## config.mk

```make
export PLATFORM = ihp-sg13g2
export DESIGN_NAME = if_fetch_unit
export DESIGN_NICKNAME = d
export VERILOG_FILES = /design/src/rtl/if_fetch_unit_pkg.sv /design/src/rtl/if_fetch_unit_fetch_ret_fifo.sv /design/src/rtl/if_fetch_unit.sv
export SDC_FILE = /design/constraint.sdc
export NUM_CORES = 1
export LEC_CHECK = 0
export BUFFER_PORTS_ARGS = -buffer_cell sg13g2_buf_2
export CAP_MARGIN = 15
export CORE_AREA = 20 20 205 208
export DETAILED_ROUTE_END_ITERATION = 7
export DIE_AREA = 0 0 225 228
export PLACE_DENSITY = 0.78
export SLEW_MARGIN = 10
export SYNTH_ARGS = -nofsm -noshare
export SYNTH_HDL_FRONTEND = slang
export SYNTH_SLANG_ARGS = --single-unit
```

## constraint.sdc

```tcl
create_clock -name clk -period 1.61 [get_ports clk]
set_input_delay 0.2415 -clock clk [delete_from_list [all_inputs] [get_ports clk]]
set_output_delay 0.2415 -clock clk [all_outputs]
set_load 0.03 [all_outputs]
```

## src/rtl/if_fetch_unit_pkg.sv

```systemverilog
// rtl/if_fetch_unit_pkg.sv - shared defaults and helpers for the instruction-fetch front end
package if_fetch_unit_pkg;
  localparam int          ADDR_W_DEFAULT   = 11;
  localparam int          DATA_W_DEFAULT   = 32;
  localparam logic [31:0] RESET_PC_DEFAULT = 32'h0000_0000;
  localparam logic [31:0] NOP_INST         = 32'h0000_0013;

  function automatic logic [31:0] align_pc(input logic [31:0] pc);
    return {pc[31:2], 2'b00};
  endfunction
endpackage

```

## src/rtl/if_fetch_unit_fetch_ret_fifo.sv

```systemverilog
// rtl/if_fetch_unit_fetch_ret_fifo.sv - DEPTH-entry sync FIFO buffering returned {pc, inst} words
module fetch_ret_fifo #(
  parameter int WIDTH = 64,
  parameter int DEPTH = 2,
  localparam int CW = $clog2(DEPTH + 1),
  localparam int PW = (DEPTH > 1) ? $clog2(DEPTH) : 1
) (
  input  logic             clk,
  input  logic             rst,
  input  logic             flush,
  input  logic             push,
  input  logic [WIDTH-1:0] push_data,
  input  logic             pop,
  output logic [WIDTH-1:0] head,
  output logic [CW-1:0]    count
);
  logic [WIDTH-1:0] mem [DEPTH];
  logic [PW-1:0]    rd_ptr;
  logic [PW-1:0]    wr_ptr;

  function automatic logic [PW-1:0] next_ptr(input logic [PW-1:0] p);
    return (p == PW'(DEPTH - 1)) ? '0 : p + PW'(1);
  endfunction

  always_ff @(posedge clk) begin
    if (rst || flush) begin
      rd_ptr <= '0;
      wr_ptr <= '0;
      count  <= '0;
    end else begin
      if (push) wr_ptr <= next_ptr(wr_ptr);
      if (pop)  rd_ptr <= next_ptr(rd_ptr);
      case ({push, pop})
        2'b10:   count <= count + CW'(1);
        2'b01:   count <= count - CW'(1);
        default: count <= count;
      endcase
    end
  end

  always_ff @(posedge clk) begin
    if (push && !flush) mem[wr_ptr] <= push_data;
  end

  // Issue throttling guarantees a slot for every response; a full push means that broke.
  always_ff @(posedge clk) begin
    if (!rst && !flush && push) assert (count != CW'(DEPTH));
  end

  assign head = mem[rd_ptr];
endmodule

```

## src/rtl/if_fetch_unit.sv

```systemverilog
// rtl/if_fetch_unit.sv - PC ownership, ROM issue, in-flight tracking and redirect handling
module if_fetch_unit
  import if_fetch_unit_pkg::*;
#(
  parameter logic [31:0] RESET_PC = RESET_PC_DEFAULT,
  parameter int          ADDR_W   = ADDR_W_DEFAULT,
  parameter int          DATA_W   = DATA_W_DEFAULT,
  parameter int          DEPTH    = 2,
  localparam int         CW       = $clog2(DEPTH + 1)
) (
  input  logic              clk,
  input  logic              rst,
  input  logic              redirect_valid,
  input  logic [31:0]       redirect_pc,
  output logic [ADDR_W-1:0] rom_addr,
  input  logic [DATA_W-1:0] rom_inst,
  output logic              out_valid,
  input  logic              out_ready,
  output logic [31:0]       out_pc,
  output logic [DATA_W-1:0] out_inst
);
  logic [31:0]          fetch_pc;
  logic [31:0]          req_pc_q;
  logic                 req_q;
  logic [CW-1:0]        count;
  logic [31:0]          issue_pc;
  logic                 issue;
  logic                 push;
  logic                 pop;
  logic                 flush;
  logic [31+DATA_W:0]   head;
  int                   occ;

  assign out_valid = (count != '0) && !redirect_valid && !rst;
  assign pop       = out_valid && out_ready;
  assign push      = req_q && !redirect_valid && !rst;
  assign flush     = rst || redirect_valid;
  assign issue_pc  = redirect_valid ? align_pc(redirect_pc) : fetch_pc;
  assign rom_addr  = rst ? RESET_PC[ADDR_W+1:2] : issue_pc[ADDR_W+1:2];

  // Counting the pop frees its slot this cycle, which keeps DEPTH=2 at one word per cycle.
  always_comb begin
    occ   = int'(count) + int'(req_q) - int'(pop);
    issue = !rst && (redirect_valid || (occ < DEPTH));
  end

  always_ff @(posedge clk) begin
    if (rst) begin
      fetch_pc <= RESET_PC;
      req_pc_q <= RESET_PC;
      req_q    <= 1'b0;
    end else if (issue) begin
      req_q    <= 1'b1;
      req_pc_q <= issue_pc;
      fetch_pc <= issue_pc + 32'd4;
    end else begin
      req_q    <= 1'b0;
    end
  end

  fetch_ret_fifo #(
    .WIDTH (32 + DATA_W),
    .DEPTH (DEPTH)
  ) u_ret_fifo (
    .clk       (clk),
    .rst       (rst),
    .flush     (flush),
    .push      (push),
    .push_data ({req_pc_q, rom_inst}),
    .pop       (pop),
    .head      (head),
    .count     (count)
  );

  assign out_pc   = head[31+DATA_W:DATA_W];
  assign out_inst = out_valid ? head[DATA_W-1:0] : DATA_W'(NOP_INST);
endmodule

```

Word-level counts from Yosys, hierarchy flattened
Memories as Yosys holds them, arrays and structs flattened. A register that Yosys moved wholly into a read port is not among the register bits.
Index checks and enable logic that the tools add are counted.
Word-level totals
  register bits: 69
  latch bits: 0
  RAM bits: 128
  ROM bits: 0
  bits of input ports: 68
  output and inout bits: 76
  logic and storage cells: 43
  memories: 1
Memories
  u_ret_fifo.mem: depth 2, bits a word 64, read ports 1, clocked after Yosys merged registers in 1, wr ports 1, RTL line if_fetch_unit_fetch_ret_fifo.sv:17  | logic [WIDTH-1:0] mem [DEPTH];
Operators by class
  add/sub/neg operators: 7
  $mul: 0
  div/mod/pow operators: 0
  magnitude comparators: 1
  equal/unequal tests: 2
  shift operators: 0
  mux-type cells: 11
  bitwise gates (word level): 0
  reduce and logical (&&, ||, !) cells: 15
Operators by type and width (count)
  $mux 32: 2
  $add 32x3->32 const B: 1
  $mux 11: 1
  $logic_and 1x1->1: 7
  $mux 1: 7
  $lt 4x3->1 const B: 1
  $pmux 2 s2: 1
  $reduce_bool 2->1: 2
  $sub 3x1->4: 1
  $add 2x1->3: 1
  $logic_not 1->1: 3
  $logic_or 1x1->1: 3
  $add 1x1->1 const B: 2
  $add 2x1->2 const B: 1
  $eq 2x1->1 const B: 1
  $eq 2x2->1 const B: 1
  $sub 2x1->2 const B: 1

Depth between registers and ports, before layout
Gate-level depths: netlist of run 1.
  word-level depth: 9
  gate-level depth with buffers: 11

Modules after synthesis
From an unflattened synthesis of run 1, not the netlist that was laid out.
Unflattened totals
  cell total of the unflattened synthesis: 919
  area, all modules: 18671.6 um^2
Modules (own cells, without submodules)
  fetch_ret_fifo: instances 1, cells an instance 366, area each 10784.8 um^2, seq. area each 6515.5 um^2
  if_fetch_unit: instances 1, cells an instance 553, area each 7886.9 um^2, seq. area each 2988.3 um^2

Worst setup path after synthesis of run 1
Ideal clock, no wire load.
  path kind: input to output
  start point: input port redirect_valid
  end point: output port out_inst[21]
  data arrival time: 1.283 ns
  path slack: 0.086 ns
  stages: 10
  buffers on the path: 7
  cell sequence: buf_8 buf_16 buf_8 buf_8 nor2_1 o21ai_1 buf_1 buf_2 buf_1 nor2_1
On the way
  longest elaborated chain between the ends: 4
RTL lines
  from (decl): RTL line if_fetch_unit.sv:13  | input logic redirect_valid,
  $logic_not 1->1: RTL line if_fetch_unit.sv:34  | assign out_valid = (count != '0) && !redirect_valid && !rst;
  $logic_and 1x1->1 (2 in a row): RTL line if_fetch_unit.sv:34
  $mux 32: RTL line if_fetch_unit.sv:76  | assign out_inst = out_valid ? head[DATA_W-1:0] : DATA_W'(NOP_INST);
  to (decl): RTL line if_fetch_unit.sv:20  | output logic [DATA_W-1:0] out_inst
No other way between the ends.

Worst setup path in the final report of run 1
  start point: register u_ret_fifo.count[1]
  end point: output port out_inst[12]
On the way
  longest elaborated chain between the ends: 4
RTL lines
  from (decl): RTL line if_fetch_unit_fetch_ret_fifo.sv:15  | output logic [CW-1:0] count
  from (signal assigned): RTL line if_fetch_unit_fetch_ret_fifo.sv:34  | 2'b10: count <= count + CW'(1);
  from (signal assigned): RTL line if_fetch_unit_fetch_ret_fifo.sv:35  | 2'b01: count <= count - CW'(1);
  from (signal assigned): RTL line if_fetch_unit_fetch_ret_fifo.sv:36  | default: count <= count;
  $reduce_bool 2->1: RTL line if_fetch_unit.sv:34
  $logic_and 1x1->1 (2 in a row): RTL line if_fetch_unit.sv:34
  $mux 32: RTL line if_fetch_unit.sv:76
No other way between the ends.

==> results of run 1 <==
==> metal layers <==
layer | wire [um] | up-vias
Metal5 | 0 | -
Metal3 | 14970 | 113
Metal2 | 17420 | 3236
Metal4 | 559 | 0
Metal1 | - | 4010
==> kinds of logic (layout without fill, tap and decap cells) <==
logic type | count (synthesis) | after routing | synth area share, %
buffers and inverters | 84 | 345 | 4.563
XOR/XNOR | 20 | 20 | 1.652
multiplexers | 177 | 177 | 18.28
AO/OA/AOI/OAI | 128 | 128 | 6.988
AND/OR/NAND/NOR | 308 | 308 | 15.47
other | 2 | 192 | 0.08259
flip-flops | 190 | 190 | 52.96
==> synthesized netlist by cell type <==
master,n
a21o_1,10
a21oi_1,54
a221oi_1,3
a22oi_1,8
and2_1,23
and3_1,2
and4_1,3
buf_1,35
buf_16,1
buf_2,26
buf_4,4
buf_8,6
dfrbpq_1,190
inv_1,11
inv_2,1
mux2_1,176
mux2_2,1
nand2_1,47
nand2b_1,16
nand3_1,19
nand3b_1,5
nand4_1,7
nor2_1,100
nor2b_1,35
nor3_1,28
nor3_2,2
nor4_1,3
nor4_2,8
o21ai_1,53
or2_1,6
or3_1,4
tiehi,1
tielo,1
xnor2_1,14
xor2_1,6
==> sequential cells by signal, summed over array words and instances, names as in the netlist, named ones only <==
register           cells
req_pc_q              30
u_ret_fifo.wr_ptr      1
u_ret_fifo.rd_ptr      1
req_q                  1
u_ret_fifo.mem       124
fetch_pc              30
u_ret_fifo.count       2
==> worst register-to-register path: cells and delay by family (launching register included) <==
family | cells | stage delay [ns]
AOI/OAI and AO/OA | 3 | 0.39
DFF | 1 | 0.22
buffers and inverters | 2 | 0.26
and+or+nand+nor | 3 | 0.48
==> power by group through the flow <==
| stage | sequential (mW) | combinational, mW | clock [mW] |
|---|---|---|---|
| after floorplan | 7.44 | 0.961 | 0 |
| after global placement | 7.50 | 1.29 | 0 |
| after detailed placement | 7.53 | 1.32 | 0 |
| after CTS | 7.48 | 1.33 | 4.45 |
| after global routing | 7.52 | 1.46 | 4.65 |
| final | 7.47 | 1.32 | 4.40 |
==> cell usage in the layout, fill, tap and decap left out, types with 4 or more instances in the layout <==
cell      netlist  routed
nand3_1        19      19
or2_1           6       6
nand4_1         7       7
a22oi_1         8       8
nor2_1        100      99
buf_1          35      86
buf_2          26     170
mux2_1        176     176
nor4_2          8       8
buf_4           4      16
buf_8           6      43
or3_1           4       4
nor2b_1        35      35
and2_1         23      23
a21oi_1        54      54
buf_16          1      16
a21o_1         10      10
xor2_1          6       6
nor3_1         28      28
dfrbpq_1      190     189
nand2b_1       16      16
tiehi           1     190
xnor2_1        14      14
o21ai_1        53      53
inv_1          11      12
nand3b_1        5       5
nand2_1        47      47
==> stage by stage <==
stage	setup slack [ns]	total power [mW]
final	0.09147	13.19
after global routing	0.001185	13.63
after CTS	0.01685	13.25
after detailed placement	-0.1891	8.843
after global placement	-0.1017	8.793
after floorplan	0.08575	8.402
==> what timing repair did <==
| item | in CTS | in global routing |
|---|---|---|
| pin swaps | 0 | 3 |
| hold buffers | 0 | 0 |
| setup endpoints to repair | 11 | 39 |
| resized for setup | 2 | 11 |
| setup buffers | 0 | 0 |
==> area by class of cell <==
cell class / count / area [um2]
clock inverters: 2 / 10.89
clock buffers: 49 / 1504
tie cells: 192 / 1393
repair buffers: 282 / 2635
inverters: 12 / 68.95
flip-flops and latches: 190 / 9310
multi-input cells: 633 / 7454
fillers: 1661 / 11850
==> worst max-delay path by stage <==
stage | endpoint | slack [ns]
2_1_floorplan | out_inst[21] | 0.09
3_3_place_gp | fetch_pc[31] | -0.10
3_5_place_dp | fetch_pc[31] | -0.19
4_1_cts | out_inst[12] | 0.02
5_1_grt | fetch_pc[31] | 0.001
6_report | out_inst[12] | 0.09
==> summary.md, run 1 <==
| Metric | Value |
|---|---|
| Rows | 49 |
| Register area share after synthesis | 52.96% |
| Port Buffers | 139 |
| Starting Density | 51.34% |
| Combinational share of power | 10.0% |
| Hold WC Path Type | input pin to flop |
| Final setup fails | 0 |
| Tmin final | 1.519 ns |
| Syn. warnings | 1 |
| First-pass GRT wire length | 51.28 mm |
| Die Ht | 228 um |
| Critical path class | flop to output port |
| Part of the power in registers | 56.6% |
| Switching share of power | 17.46% |
| Skew final | 0.01758 ns |
| Leak Pwr | 892.3 nW |
| CP max stage delay | 0.17 ns |
| Max_slew headroom | 89.74% |
| Routability cong. | 0.5316 |
| Clock Pin Slew Worst Setup and Hold Paths | 0.03 ns |
| Run status | finished, violations left |
| Hold Slack | 0.06024 ns |
| Hold path endpoint | u_ret_fifo.mem[1][22] |
| Synth Instances | 909 |
| Setup TNS | 0 ns |
| Worst Path Buf+Inv | 4 |
| Largest area contributor in the netlist | dfrbpq_1 |
| Metal3 Usage GRT | 14.01% |
| CTS buffer count | 49 |
| Synth top area cells | dfrbpq_1 (53%), mux2_1 (18%), nor2_1 (4.1%) |
| Critical-path cell list | buf_1, o21ai_1, buf_4, buf_2, nor2_1, buf_2 |
| Clock power frac | 33.3% |
| Violations in the final reports | fanout limit |
| Setup crit start | u_ret_fifo.count[1] |
| Endpoint class of the critical path | output port |
| Largest net degree at the start of global routing | 17 |
| Hold Vio Cnt, Final | 0 |
| Layout Cells excl Fill | 1360 |
| Slowest cell on the critical path | dfrbpq_1 |
| Cell Area, Synth | 0.01757 mm2 |
| Routed Antenna Nets | 0 |
| Via count | 7359 |
| Tcrit/Tclk final | 94.32% |
| DRT iter0 DRCs | 314 |
| Worst vdd ir | 0.009459 V |
| Critical Path Stages | 6 |
| Critical Path RT | 1.37 ns |
| WHS Path Cells | 2 |
| Global Route Usage Sum | 8.520% |
| Final HPWL DP | 25.86 mm |
| Worst-path fanout max | 8 |
| Die ar. | 0.05130 mm2 |
| Vias in the first global route | 7784 |
| Max Slew Vio Count | 0 |
| Ant. Diodes | 0 |
| Psw | 2.303 mW |
| Power Density | 589.5 mW/mm2 |
| Pins over their fanout limit | 1 |
| Internal | 10.89 mW |
| Fin util | 65.37% |
| Clk root buf | buf_8 |
| Worst Path Arrival | 1.28 ns |
| Share of cells above drive strength 1 | 19.12% |
| CTS tree | done |
| Synth top area share | 52.96% |
| Initial antenna violation count | 0 |
| FF-to-FF path depth | 8 |
| Hold Startpoint | rom_inst[22] |
| Fmax | 658.5 MHz |
| Core footprint | 0.03423 mm2 |
| GR Util Metal4 | 0% |
| RR Endpoint | fetch_pc[16] |
| DRC | 0 |
| Synth Register Bits | 190 |
| Vias per cell | 5.411 |
| Max-Cap Viols | 0 |
| Routed WL per cell | 24.23 um |
| Tap cells | 0 |
| Syn Area/Cell | 19.33 um2 |
| CTS H-tree lvls | 5 |
| Most frequent CP cell | buf_2 |
| Post-placement cell area | 0.02081 mm2 |
| Metal2 Use GR | 20.85% |
| I/O pin cnt | 144 |
| Die width | 225 um |
| Global routing's busiest layer | Metal2 |
| Cell Count Post-Placement | 1309 |
| Unique cell type count in the Yosys netlist | 35 |
| Unrepaired setup endpoints after global routing | false |
| Clock Sinks | 190 |
| R2R setup slack | 0.13 ns |
| Detailed Route WL | 32.95 mm |
| R2R Path Start | fetch_pc[2] |
| Area grow syn2layout | 27.32% |
| Worst-Skew Late Latency | 0.38 ns |
| First-pass DRT Iterations | 4 |
| Crit path max-delay family | buffers and inverters |
| Max clock buf depth | 3 |
| Startpoint Class | flop |
| Actual slew at the worst max-slew pin | 0.2574 ns |
| Final net count | 1428 |
| Grt total ovfl | 0 |
| Design area | 0.02238 mm2 |
Power figures use the tool's default switching activity.
==> run 2, diff against run 1 <==
--- a/config.mk
+++ b/config.mk
@@ -12,2 +12,3 @@
 export DIE_AREA = 0 0 225 228
+export MAX_ROUTING_LAYER = Metal4
 export PLACE_DENSITY = 0.78
--- a/constraint.sdc
+++ b/constraint.sdc
@@ -3,2 +3,2 @@
 set_output_delay 0.2415 -clock clk [all_outputs]
-set_load 0.03 [all_outputs]
+set_load 0.05 [all_outputs]
==> summary.md, run 2 (synthesis results as in run 1) <==
| Metric | Value |
|---|---|
| Max_slew headroom | 88.78% |
| Total chip power | 13.32 mW |
| Setup ws final | 0.1067 ns |
| CTS tree | done |
| Tmin final | 1.503 ns |
| Hold WC Path Type | input pin to flop |
| Die Ht | 228 um |
| Die ar. | 0.05130 mm2 |
| Global Route Usage Sum | 12.24% |
| Clock Sinks | 190 |
| Via count | 7354 |
| Commonest cells after routing, fill and taps aside | dfrbpq_1 (190), tiehi (190), mux2_1 (176) |
| Grt total ovfl | 0 |
| Vias per cell | 5.384 |
| Largest net degree at the start of global routing | 17 |
| Tap cells | 0 |
| Max-Cap Viols | 0 |
| First-pass GRT wire length | 52.97 mm |
| Worst Path Arrival | 1.26 ns |
| Max reg flops | 124 |
| Internal | 10.89 mW |
| Worst-path fanout max | 8 |
| Critical path class | flop to output port |
| Violations in the final reports | fanout limit |
| CTS buffer count | 49 |
| Area grow syn2layout | 27.60% |
| Core footprint | 0.03423 mm2 |
| Ant. Diodes | 0 |
| Setup TNS | 0 ns |
| Initial antenna violation count | 0 |
| Leak Pwr | 890.1 nW |
| Combinational share of power | 10.8% |
| Hold Vio Cnt, Final | 0 |
| Psw | 2.429 mW |
| Vias in the first global route | 7963 |
| Rows | 49 |
| First-pass DRT Iterations | 4 |
| Biggest regs | u_ret_fifo.mem: 124 flops, fetch_pc: 30 flops, req_pc_q: 30 flops |
| Run status | finished, violations left |
| Part of the power in registers | 56.1% |
| Routed Antenna Nets | 0 |
| Routability cong. | 0.6652 |
| Worst vdd ir | 0.01095 V |
| I/O pin cnt | 144 |
| Clock power frac | 33.1% |
| Largest Register | u_ret_fifo.mem |
| Critical Path RT | 1.37 ns |
| Startpoint Class | flop |
| Fmax | 665.2 MHz |
| Hold Slack | 0.06560 ns |
| DRC | 0 |
| Power Density | 593.9 mW/mm2 |
| Routed WL per cell | 24.67 um |
| Port Buffers | 139 |
| Share of cells above drive strength 1 | 18.81% |
| DRT iter0 DRCs | 262 |
| Max Slew Vio Count | 0 |
| Skew final | 0.009030 ns |
| Actual slew at the worst max-slew pin | 0.2813 ns |
| Hold buffer count at CTS | 0 |
| CTS H-tree lvls | 5 |
| Clock Pin Slew Worst Setup and Hold Paths | 0.03 ns |
| Endpoint class of the critical path | output port |
| Die width | 225 um |
| Final HPWL DP | 26.46 mm |
| Starting Density | 51.34% |
| Detailed Route WL | 33.70 mm |
| Tcrit/Tclk final | 93.37% |
| Clk root buf | buf_8 |
| Max clock buf depth | 3 |
| Switching share of power | 18.24% |
| Pre-CTS setup slack | -0.07725 ns |
| Worst-Skew Late Latency | 0.37 ns |
| Final setup fails | 0 |
| Pins over their fanout limit | 1 |
| Final net count | 1434 |
| Fin util | 65.51% |
| Filler cells | 1670 |
## run 2: cell types whose count changed in the layout (fill, tap and decap cells not counted), sizes merged
cell	before	now
buf	331	337
## run 2: worst paths after layout
path / start / end / slack (ns) / depth (start not counted)
worst max-delay path: u_ret_fifo.count[1] / out_inst[21] / 0.11 / 6
worst min-delay path: rom_inst[10] / u_ret_fifo.mem[0][10] / 0.07 / 2
worst max register to register: fetch_pc[2] / fetch_pc[31] / 0.15 / 7
worst min register to register: fetch_pc[29] / fetch_pc[29] / 0.28 / 2
## run 2: critical path, stage by stage, from the launching register on
cell      delay, ns
dfrbpq_1       0.18
buf_1          0.15
o21ai_1        0.09
buf_4          0.12
buf_2          0.11
nor2_1         0.08
buf_2          0.16
## run 2: per-layer routing
metal   global-route usage, %  vias up  wire (um)
Metal1                      -     4014          -
Metal2                  21.76     3212      17890
Metal3                  14.34      128      15200
Metal4                      0        0        609
Metal5                      -        -          0
## run 2: final cells by class
cell class | count | area, um2 | area share (%)
flip-flops and latches | 190 | 9308 | 41.51
multi-input cells | 633 | 7450 | 33.22
repair buffers | 288 | 2691 | 12.00
clock buffers | 49 | 1504 | 6.708
tie cells | 192 | 1393 | 6.214
inverters | 12 | 67.13 | 0.2994
clock inverters | 2 | 10.89 | 0.04855
## run 2: through the flow
stage                     area [um2]  cells
final                          22420   1366
after global routing           22420   1366
after floorplan                18950   1099
after detailed placement       20880   1315
after CTS                      22400   1366
after global placement         20880   1315
## run 2: power by group through the flow
| stage | clock, mW | combinational [mW] | sequential [mW] |
|---|---|---|---|
| final | 4.41 | 1.44 | 7.47 |
| after floorplan | 0 | 1.07 | 7.44 |
| after global placement | 0 | 1.41 | 7.50 |
| after detailed placement | 0 | 1.43 | 7.52 |
| after global routing | 4.66 | 1.58 | 7.52 |
| after CTS | 4.46 | 1.45 | 7.48 |
## run 2: what timing repair did
item | CTS | global route
setup endpoints to repair | 1 | 32
gates resized for setup | 1 | 10
setup buffers | 0 | 0
==> run 3, diff against run 2 <==
CORE_AREA = 20 20 172 250   (was 20 20 205 208)
DIE_AREA = 0 0 192 270   (was 0 0 225 228)
PLACE_DENSITY = 0.77   (was 0.78)
REMOVE_ABC_BUFFERS = 1   (was default)
==> summary.md, run 3 (synthesis results as in run 1) <==
| Metric | Value |
|---|---|
| Clock Sinks | 190 |
| Part of the power in registers | 56.2% |
| Share of cells above drive strength 1 | 18.52% |
| Worst Path Buf+Inv | 6 |
| Total chip power | 13.29 mW |
| Hold WC Path Type | input pin to flop |
| Ant. Diodes | 0 |
| Fin util | 65.01% |
| Die ar. | 0.05184 mm2 |
| Biggest regs | u_ret_fifo.mem: 124 flops, fetch_pc: 30 flops, req_pc_q: 30 flops |
| Switching share of power | 18.12% |
| R2R setup slack | 0.13 ns |
| Routability cong. | 0.6566 |
| Post-CTS sizing | 1 |
| Vias per cell | 5.441 |
| Slowest cell on the critical path | buf_2 |
| Final net count | 1434 |
| DRC | 0 |
| Startpoint Class | input pin |
| Clock power frac | 33.1% |
| Filler cells | 1714 |
| Max reg flops | 124 |
| Pins over their fanout limit | 1 |
| Largest Register | u_ret_fifo.mem |
| Max-Cap Viols | 0 |
| Metal3 wire length | 14.10 mm |
| Tcrit/Tclk final | 93.89% |
| Tap cells | 0 |
| First-pass DRT Iterations | 4 |
| Critical-path cell list | buf_2, buf_4, buf_2, nor2_1, o21ai_1, buf_4, buf_2, nor2_1, buf_2 |
| I/O pin cnt | 144 |
| First-pass GRT wire length | 52.27 mm |
| Leak Pwr | 891.8 nW |
| Worst vdd ir | 0.009416 V |
| CTS H-tree lvls | 5 |
| Vias in the first global route | 7824 |
| Hold buffer count at CTS | 0 |
| Psw | 2.408 mW |
| Run status | finished, violations left |
| Crit path max-delay family | buffers and inverters |
| Via count | 7432 |
| Skew final | 0.005493 ns |
| Worst Path Arrival | 1.27 ns |
| Endpoint class of the critical path | output port |
| Most frequent CP cell | buf_2 |
| Worst-path fanout max | 8 |
| WHS Path Cells | 2 |
| Hold path endpoint | u_ret_fifo.mem[1][11] |
| Final HPWL DP | 26.22 mm |
| Wire length on Metal4 | 929 um |
| Hold Startpoint | rom_inst[11] |
| Starting Density | 51.09% |
| Core footprint | 0.03440 mm2 |
| Clock Pin Slew Worst Setup and Hold Paths | 0.03 ns |
| Power Density | 594.3 mW/mm2 |
| Global Route Usage Sum | 12.07% |
| Combinational share of power | 10.7% |
| Max clock buf depth | 3 |
| Grt total ovfl | 0 |
| Max Slew Vio Count | 0 |
| Final setup fails | 0 |
| Detailed Route WL | 33.61 mm |
| Clk root buf | buf_8 |
| Hold Vio Cnt, Final | 0 |
| Critical Path RT | 1.37 ns |
| R2R Path Start | fetch_pc[2] |
| Fmax | 661.6 MHz |
| Internal | 10.88 mW |
| Area grow syn2layout | 27.25% |
| Critical path class | input pin to output port |
| Violations in the final reports | fanout limit |
| Commonest non-fill, non-tap cell in the layout | tiehi |
| Max_slew headroom | 89.35% |
| Rows | 60 |
| Routed Metal2 length | 18.58 mm |
| Post-CTS setup buffers | 0 |
| Unrepaired setup endpoints after global routing | false |
| CP max stage delay | 0.16 ns |
| Die width | 192 um |
| Actual slew at the worst max-slew pin | 0.2670 ns |
| RR Endpoint | fetch_pc[31] |
| Initial antenna violation count | 0 |
| DRT iter0 DRCs | 367 |
| CTS tree | done |
| Worst-Skew Late Latency | 0.37 ns |
| Die Ht | 270 um |
| Tmin final | 1.512 ns |
| CTS buffer count | 49 |
| Commonest cells after routing, fill and taps aside | tiehi (190), dfrbpq_1 (189), mux2_1 (176) |
| FF-to-FF path depth | 8 |
| Largest net degree at the start of global routing | 17 |
| Routed WL per cell | 24.60 um |
| Routed Antenna Nets | 0 |
| Port Buffers | 139 |
## run 3: per-stage QoR
step | std cells | hold slack (ns) | instance area (um2) | TNS [ns] | setup slack (ns)
final | 1366 | 0.06748 | 22360 | 0 | 0.09843
after global routing | 1366 | 0.03198 | 22360 | 0 | 0.004177
after CTS | 1366 | 0.03877 | 22350 | 0 | 0.02307
after detailed placement | 1315 | 0.2870 | 20840 | -0.6348 | -0.08667
after global placement | 1315 | 0.2730 | 20840 | -0.1332 | -0.05037
after floorplan | 1027 | 0.2621 | 18220 | -182.72 | -1.208
## run 3: worst max path at each step
stage,from,end,slack (ns),depth (start not counted)
2_1_floorplan,redirect_valid,u_ret_fifo.mem[0][0],-1.21,3
3_3_place_gp,redirect_valid,fetch_pc[31],-0.05,9
3_5_place_dp,redirect_valid,fetch_pc[31],-0.09,10
4_1_cts,flop,out_inst[7],0.02,6
5_1_grt,flop,out_pc[25],0.004,3
6_report,redirect_valid,out_inst[13],0.1,9
## run 3: layout make-up
cell class                 count  area [um2]  share of cell area [%]
clock inverter                 2       10.89                 0.04868
clock buffer                  49        1504                   6.726
tie                          192        1393                   6.231
sequential                   190        9310                   41.63
timing repair buffer         288        2625                   11.74
multi-input combinational    633        7450                   33.31
inverter                      12       68.95                  0.3083
## run 3: metal layers
metal | global-route usage, % | vias up | share of wire [%]
Metal5 | - | - | 0
Metal4 | 0.05136 | 0 | 2.8
Metal3 | 12.94 | 131 | 42
Metal2 | 22.99 | 3290 | 55
Metal1 | - | 4011 | -
## run 3: power groups by stage
stage | clock [mW] | combinational, mW | sequential, mW
3_5_place_dp | 0 | 1.41 | 7.53
2_1_floorplan | 0 | 1.05 | 7.44
6_report | 4.40 | 1.42 | 7.47
3_3_place_gp | 0 | 1.39 | 7.50
4_1_cts | 4.46 | 1.43 | 7.48
5_1_grt | 4.67 | 1.56 | 7.52
